<file path="src/rtl/mem_arb_if.sv">
// Bus bundle between the three requesters, the arbiter and the unified memory.
// The slave modport is the arbiter view; the master modport is the requester/memory view.
interface mem_arb_if #(
  parameter int DATA_W = 32
);
  // Handshake: a requester raises *_req with stable we/addr/wdata and holds it
  // through its one-cycle *_ack; memory completes an mreq with a one-cycle mrdy.
  logic              x_req, d_req, i_req;
  logic              x_we, d_we;
  logic [DATA_W-1:0] x_addr, d_addr, i_addr;
  logic [DATA_W-1:0] x_wdata, d_wdata;
  logic              x_ack, d_ack, i_ack;
  logic [DATA_W-1:0] rdata;
  logic              err;
  logic              stall;
  logic              mreq;
  logic              mwe;
  logic [DATA_W-1:0] maddr;
  logic [DATA_W-1:0] mwdata;
  logic [DATA_W-1:0] mrdata;
  logic              mrdy;

  modport slave (
    input  x_req, d_req, i_req, x_we, d_we,
    input  x_addr, d_addr, i_addr, x_wdata, d_wdata,
    input  mrdata, mrdy,
    output x_ack, d_ack, i_ack, rdata, err, stall,
    output mreq, mwe, maddr, mwdata
  );

  modport master (
    output x_req, d_req, i_req, x_we, d_we,
    output x_addr, d_addr, i_addr, x_wdata, d_wdata,
    output mrdata, mrdy,
    input  x_ack, d_ack, i_ack, rdata, err, stall,
    input  mreq, mwe, maddr, mwdata
  );
endinterface

</file>
<file path="src/rtl/mem_arb.sv">
// Fixed-priority (X > D > I) arbiter for a single-ported memory with
// variable latency, timeout abort and one-cycle acks.
module mem_arb #(
  parameter int DATA_W = 32,
  parameter int TMO    = 16
) (
  input  logic       clk,
  input  logic       rst_n,
  mem_arb_if.slave   bus,
  output logic [1:0] state_o
);
  localparam int CNT_W = $clog2(TMO + 1);
  localparam logic [CNT_W-1:0] CNT_LAST = CNT_W'(TMO - 1);

  typedef enum logic [1:0] {S_IDLE = 2'd0, S_BUSY = 2'd1, S_RESP = 2'd2} state_t;
  typedef enum logic [1:0] {OWN_X = 2'd0, OWN_D = 2'd1, OWN_I = 2'd2} owner_t;

  state_t            state_q;
  owner_t            owner_q;
  logic              mreq_q, mwe_q;
  logic [DATA_W-1:0] maddr_q, mwdata_q, rdata_q;
  logic              err_q;
  logic              x_ack_q, d_ack_q, i_ack_q;
  logic [CNT_W-1:0]  cnt_q;
  logic              finish;

  // mrdy takes precedence over a timeout landing in the same cycle.
  assign finish = bus.mrdy | (cnt_q == CNT_LAST);

  always_ff @(posedge clk or negedge rst_n) begin
    if (!rst_n) begin
      state_q  <= S_IDLE;
      owner_q  <= OWN_X;
      mreq_q   <= 1'b0;
      mwe_q    <= 1'b0;
      maddr_q  <= '0;
      mwdata_q <= '0;
      rdata_q  <= '0;
      err_q    <= 1'b0;
      x_ack_q  <= 1'b0;
      d_ack_q  <= 1'b0;
      i_ack_q  <= 1'b0;
      cnt_q    <= '0;
    end else begin
      x_ack_q <= 1'b0;
      d_ack_q <= 1'b0;
      i_ack_q <= 1'b0;
      unique case (state_q)
        S_IDLE: begin
          cnt_q <= '0;
          if (bus.x_req) begin
            owner_q  <= OWN_X;
            mreq_q   <= 1'b1;
            mwe_q    <= bus.x_we;
            maddr_q  <= bus.x_addr;
            mwdata_q <= bus.x_wdata;
            state_q  <= S_BUSY;
          end else if (bus.d_req) begin
            owner_q  <= OWN_D;
            mreq_q   <= 1'b1;
            mwe_q    <= bus.d_we;
            maddr_q  <= bus.d_addr;
            mwdata_q <= bus.d_wdata;
            state_q  <= S_BUSY;
          end else if (bus.i_req) begin
            owner_q  <= OWN_I;
            mreq_q   <= 1'b1;
            mwe_q    <= 1'b0;
            maddr_q  <= bus.i_addr;
            mwdata_q <= '0;
            state_q  <= S_BUSY;
          end
        end
        S_BUSY: begin
          cnt_q <= cnt_q + CNT_W'(1);
          if (finish) begin
            mreq_q  <= 1'b0;
            rdata_q <= (bus.mrdy && !mwe_q) ? bus.mrdata : '0;
            err_q   <= ~bus.mrdy;
            x_ack_q <= (owner_q == OWN_X);
            d_ack_q <= (owner_q == OWN_D);
            i_ack_q <= (owner_q == OWN_I);
            state_q <= S_RESP;
          end
        end
        S_RESP: begin
          cnt_q   <= '0;
          state_q <= S_IDLE;
        end
        default: state_q <= S_IDLE;
      endcase
    end
  end

  assign bus.mreq   = mreq_q;
  assign bus.mwe    = mwe_q;
  assign bus.maddr  = maddr_q;
  assign bus.mwdata = mwdata_q;
  assign bus.rdata  = rdata_q;
  assign bus.err    = err_q;
  assign bus.x_ack  = x_ack_q;
  assign bus.d_ack  = d_ack_q;
  assign bus.i_ack  = i_ack_q;
  assign bus.stall  = (bus.i_req & ~i_ack_q) | (bus.d_req & ~d_ack_q);
  assign state_o    = state_q;
endmodule

</file>
<file path="src/flat_wrapper.sv">
// flat-port wrapper written by rule: the top's interface ports become plain ports
module mem_arb_flat 
#(
  parameter int DATA_W = 32,
  parameter int TMO    = 16
)
  (clk, rst_n, state_o, bus_x_req, bus_d_req, bus_i_req, bus_x_we, bus_d_we, bus_x_addr, bus_d_addr, bus_i_addr, bus_x_wdata, bus_d_wdata, bus_mrdata, bus_mrdy, bus_x_ack, bus_d_ack, bus_i_ack, bus_rdata, bus_err, bus_stall, bus_mreq, bus_mwe, bus_maddr, bus_mwdata);
  mem_arb_if #(.DATA_W(DATA_W)) bus_i ();
  input  logic clk;
  input  logic rst_n;
  output logic [1:0] state_o;
  input wire logic [$bits(bus_i.x_req)-1:0] bus_x_req;
  input wire logic [$bits(bus_i.d_req)-1:0] bus_d_req;
  input wire logic [$bits(bus_i.i_req)-1:0] bus_i_req;
  input wire logic [$bits(bus_i.x_we)-1:0] bus_x_we;
  input wire logic [$bits(bus_i.d_we)-1:0] bus_d_we;
  input wire logic [$bits(bus_i.x_addr)-1:0] bus_x_addr;
  input wire logic [$bits(bus_i.d_addr)-1:0] bus_d_addr;
  input wire logic [$bits(bus_i.i_addr)-1:0] bus_i_addr;
  input wire logic [$bits(bus_i.x_wdata)-1:0] bus_x_wdata;
  input wire logic [$bits(bus_i.d_wdata)-1:0] bus_d_wdata;
  input wire logic [$bits(bus_i.mrdata)-1:0] bus_mrdata;
  input wire logic [$bits(bus_i.mrdy)-1:0] bus_mrdy;
  output wire logic [$bits(bus_i.x_ack)-1:0] bus_x_ack;
  output wire logic [$bits(bus_i.d_ack)-1:0] bus_d_ack;
  output wire logic [$bits(bus_i.i_ack)-1:0] bus_i_ack;
  output wire logic [$bits(bus_i.rdata)-1:0] bus_rdata;
  output wire logic [$bits(bus_i.err)-1:0] bus_err;
  output wire logic [$bits(bus_i.stall)-1:0] bus_stall;
  output wire logic [$bits(bus_i.mreq)-1:0] bus_mreq;
  output wire logic [$bits(bus_i.mwe)-1:0] bus_mwe;
  output wire logic [$bits(bus_i.maddr)-1:0] bus_maddr;
  output wire logic [$bits(bus_i.mwdata)-1:0] bus_mwdata;
  assign bus_i.x_req = bus_x_req;
  assign bus_i.d_req = bus_d_req;
  assign bus_i.i_req = bus_i_req;
  assign bus_i.x_we = bus_x_we;
  assign bus_i.d_we = bus_d_we;
  assign bus_i.x_addr = bus_x_addr;
  assign bus_i.d_addr = bus_d_addr;
  assign bus_i.i_addr = bus_i_addr;
  assign bus_i.x_wdata = bus_x_wdata;
  assign bus_i.d_wdata = bus_d_wdata;
  assign bus_i.mrdata = bus_mrdata;
  assign bus_i.mrdy = bus_mrdy;
  assign bus_x_ack = bus_i.x_ack;
  assign bus_d_ack = bus_i.d_ack;
  assign bus_i_ack = bus_i.i_ack;
  assign bus_rdata = bus_i.rdata;
  assign bus_err = bus_i.err;
  assign bus_stall = bus_i.stall;
  assign bus_mreq = bus_i.mreq;
  assign bus_mwe = bus_i.mwe;
  assign bus_maddr = bus_i.maddr;
  assign bus_mwdata = bus_i.mwdata;
  mem_arb #(.DATA_W(DATA_W), .TMO(TMO)) u_core (.clk(clk), .rst_n(rst_n), .bus(bus_i), .state_o(state_o));
endmodule
</file>
<file path="config.mk">
export PLATFORM = ihp-sg13g2
export DESIGN_NAME = mem_arb_flat
export DESIGN_NICKNAME = d
export VERILOG_FILES = /design/src/rtl/mem_arb_if.sv /design/src/rtl/mem_arb.sv /design/src/flat_wrapper.sv
export SDC_FILE = /design/constraint.sdc
export NUM_CORES = 1
export LEC_CHECK = 0
export BUFFER_PORTS_ARGS = -buffer_cell sg13g2_buf_4
export CAP_MARGIN = 20
export CELL_PAD_IN_SITES_DETAIL_PLACEMENT = 1
export CELL_PAD_IN_SITES_GLOBAL_PLACEMENT = 2
export CORE_UTILIZATION = 33
export DETAILED_ROUTE_END_ITERATION = 10
export PLACE_DENSITY_LB_ADDON = 0.1
export SLEW_MARGIN = 20
export SYNTH_ARGS = -nofsm -noshare
export SYNTH_HDL_FRONTEND = slang
export SYNTH_SLANG_ARGS = --single-unit
</file>
<file path="constraint.sdc">
create_clock -name clk -period 2 [get_ports clk]
set_input_delay 0.2 -clock clk [delete_from_list [all_inputs] [get_ports clk]]
set_output_delay 0.2 -clock clk [all_outputs]
set_load 0.005 [all_outputs]
</file>
==> summary.md <==
| Metric | Value |
|---|---|
| Worst Tran Pin Value | `around 0.33 ns` |
| HP Start | `bus_d_wdata[15]` |
| Worst vdd ir | `6180 uV` |
| Initial Util | `0.341` |
| Drt drc | `0` |
| Ys flop type | `dfrbpq_1` |
| Mapped Cells | `571` |
| Syn Area/Cell | `18.5 sq um` |
| Pwr Density | `just over 600 mW/mm^2` |
| RSZ-0062 raised after global routing | `false` |
| Die Wd | `214 um` |
| Total of warnings raised by yosys | `1` |
| Crit. path cell count | `6` |
| CTS Buffer Depth | `2` |
| Routed via count | `5246` |
| Port bufs | `roughly 300` |
| Die Ht | `214 um` |
| DR WL/cell | `33.6 um` |
| FF-to-FF path depth | `6` |
| Hold Path Class | `in2reg` |
| H-tree depth | `4` |
| ANT cells | `0` |
| DRT Wirelength | `around 31000 um` |
| Worst path buffer plus inverter count | `3` |
| Fillers | `approximately 2000` |
| Clock Latency Late Sink | `0.30 ns` |
| Iter 0 DRT Violations | `230` |
| Slowest cell on the critical path | `nand3b_1` |
| Final hold violations | `0` |
| Slew Limit Fails | `0` |
| Most frequent CP cell | `buf_1` |
| Max Fclk | `0.714 GHz` |
| Fin nets | `1131` |
| Gr usage total | `0.0903` |
| Clock sinks | `111` |
| Max FO, Critical Path | `8` |
| Total CTS buffers | `17` |
| Grt ovf | `0` |
| Vias in the first global route | `6040` |
| Seq/Total Area, Yosys | `0.514` |
| CP top delay family | `buffers and inverters` |
| R2R Setup Slk | `0.60 ns` |
| Post-Syn Area | `roughly 0.011 sq mm` |
| Vias per inst | `5.64` |
| CP endpoint kind | `register` |
| Failing checks | `fanout limit` |
| Area growth syn-to-layout | `49.5%` |
| Post-cts hold buffer count | `0` |
| Startpoint types | `register` |
| DP HPWL | `27100 um` |
| Cell variety after synth | `24` |
| Pre-antenna DRT Iters | `4` |
| Final ANT Viol Nets | `0` |
| Pleak | `roughly 1.0 uW` |
| Clock Skew | `between 0.002 and 0.0025 ns` |
| CTS clk-pin slew, worst paths | `0.03 ns` |
| Metal4 routed WL | `between 100 and 150 um` |
| Endpoints failing setup | `0` |
| I/O pins | `305` |
| Initial antenna violation count | `0` |
| Crit path kind | `reg2reg` |
| Core area | `0.0310 sq mm` |
| Gpl congestion | `0.587` |
| Worst path cell trace | `buf_1 > nand3b_1 > buf_1 > buf_1 > or3_1 > o21ai_1` |
| Fin crit period | `1.40 ns` |
| WL Metal2 | `17600 um` |
| Synth Net Count | `771` |
| Root Driver | `buf_8` |
| Setup TNS | `0 ns` |
| Max-fanout violation count | `1` |
| Synthesized flop and latch total | `111` |
| Critical path's largest stage delay | `0.33 ns` |
| RR Endpoint | `u_core.bus.rdata[5]` |
| Hold Path Sink | `u_core.bus.mwdata[15]` |
| Min Hold Slack | `0.0964 ns` |
| Max Cap Viol | `0` |
| Row count | `46` |
| Slew headroom | `0.870` |
| Post-CTS Setup Bufs | `0` |
| Post-cts gate resize count | `0` |
| Largest net degree at the start of global routing | `17` |
| Tapcells | `0` |
| Period utilisation layout | `0.700` |
| Hold Path Depth | `3` |
| Worst r2r src | `u_core.state_o[0]` |
| First-pass GRT wire length | `46100 um` |
| TritonCTS clock tree | `done` |
| Metal3 wire len | `13500 um` |
| Share of cells above drive strength 1 | `0.354` |
| Status | `complete, but fails checks` |
| WP data arrival | `~1.6 ns` |
| Worst Path Required | `2.16 ns` |
| Die area | `0.0458 sq mm` |
worst max-delay path by stage:
stage	slack, ns	endpoint	from
2_1_floorplan	1.01	u_core.bus.maddr[10]	bus_d_req
3_3_place_gp	0.62	u_core.bus.rdata[31]	u_core.state_o[0]
3_5_place_dp	0.58	u_core.bus.rdata[5]	u_core.state_o[0]
4_1_cts	0.56	u_core.bus.rdata[5]	u_core.state_o[0]
5_1_grt	0.47	u_core.bus.rdata[31]	u_core.state_o[0]
6_report	0.60	u_core.bus.rdata[5]	u_core.state_o[0]
cells by family after synthesis:
family | Yosys count | share of synthesized area
flip-flops | 111 | 0.514
XOR/XNOR | 2 | 0.00275
AO/OA/AOI/OAI | 78 | 0.0673
multiplexers | 97 | 0.166
buffers and inverters | 91 | 0.0762
AND/OR/NAND/NOR | 192 | 0.173
metrics by stage:
step	instances	util	setup WS [ns]	power, uW	cell area, sq um
final	930	0.509	0.600	9540	15800
after global routing	930	0.509	0.466	10000	15800
after CTS	930	0.509	0.563	9660	15800
after detailed placement	912	0.485	0.578	7810	15100
after global placement	912	0.485	0.620	7710	15100
after floorplan	571	-	1.01	6000	10600
registers in the layout (all words and copies together) (netlist names):
register           count
u_core.owner_q         2
u_core.bus.err         1
u_core.bus.i_ack       1
u_core.bus.d_ack       1
u_core.state_o         2
u_core.bus.x_ack       1
u_core.bus.mwe         1
u_core.bus.mwdata     32
u_core.bus.maddr      32
u_core.cnt_q           5
u_core.bus.rdata      32
u_core.bus.mreq        1
power breakdown:
part | switching (uW) | internal [uW]
sequential | 390 | 4330
combinational | 1250 | 1750
clock | 616 | 1200
total | 2250 | 7280
area by class of cell:
class / instances / area (sq um) / share of cell area
flip-flops and latches: 111 / 5440 / 0.344
repair buffers: 394 / 5080 / 0.321
multi-input cells: 369 / 4330 / 0.274
clock buffers: 17 / 749 / 0.0474
inverters: 38 / 207 / 0.0131
clock inverters: 1 / 5.44 / 0.000344
placed cells by master (no fill, tap or decap):
cell type,count
buf_4,305
dfrbpq_1,111
nand3_1,100
mux2_1,97
buf_1,86
o21ai_1,72
inv_1,39
nand2_1,35
or3_1,33
buf_16,16
nand2b_1,7
a21oi_1,5
nand3b_1,3
nor2_1,3
buf_2,3
or2_1,2
nor3_2,2
nor2b_1,2
xnor2_1,2
and2_1,2
or3_2,1
nor2_2,1
and3_1,1
a21o_1,1
buf_8,1
Yosys cell counts (2+ instances only):
library cell	instances	area, sq um
dfrbpq_1	111	5440
nand3_1	100	907
mux2_1	97	1760
o21ai_1	72	653
inv_1	38	207
nand2_1	35	254
or3_1	33	419
buf_1	24	174
buf_2	16	145
buf_8	10	236
nand2b_1	7	63.5
a21oi_1	5	45.4
buf_4	3	43.5
nand3b_1	3	38.1
nor2_1	3	21.8
and2_1	2	18.1
nor2b_1	2	18.1
nor3_2	2	32.7
or2_1	2	18.1
xnor2_1	2	29.0
worst min-delay path, cell delays in order:
cell and delay [ns]:
buf_4 0.06, nand3_1 0.03, nand3_1 0.06
layer usage:
metal   global-route usage  vias up  share of wire
Metal5                   0        -        0.00045
Metal4                   0        2         0.0033
Metal2               0.229     2438           0.56
Metal1                   -     2784              -
Metal3               0.141       22           0.43
Power figures use the tool's default switching activity.
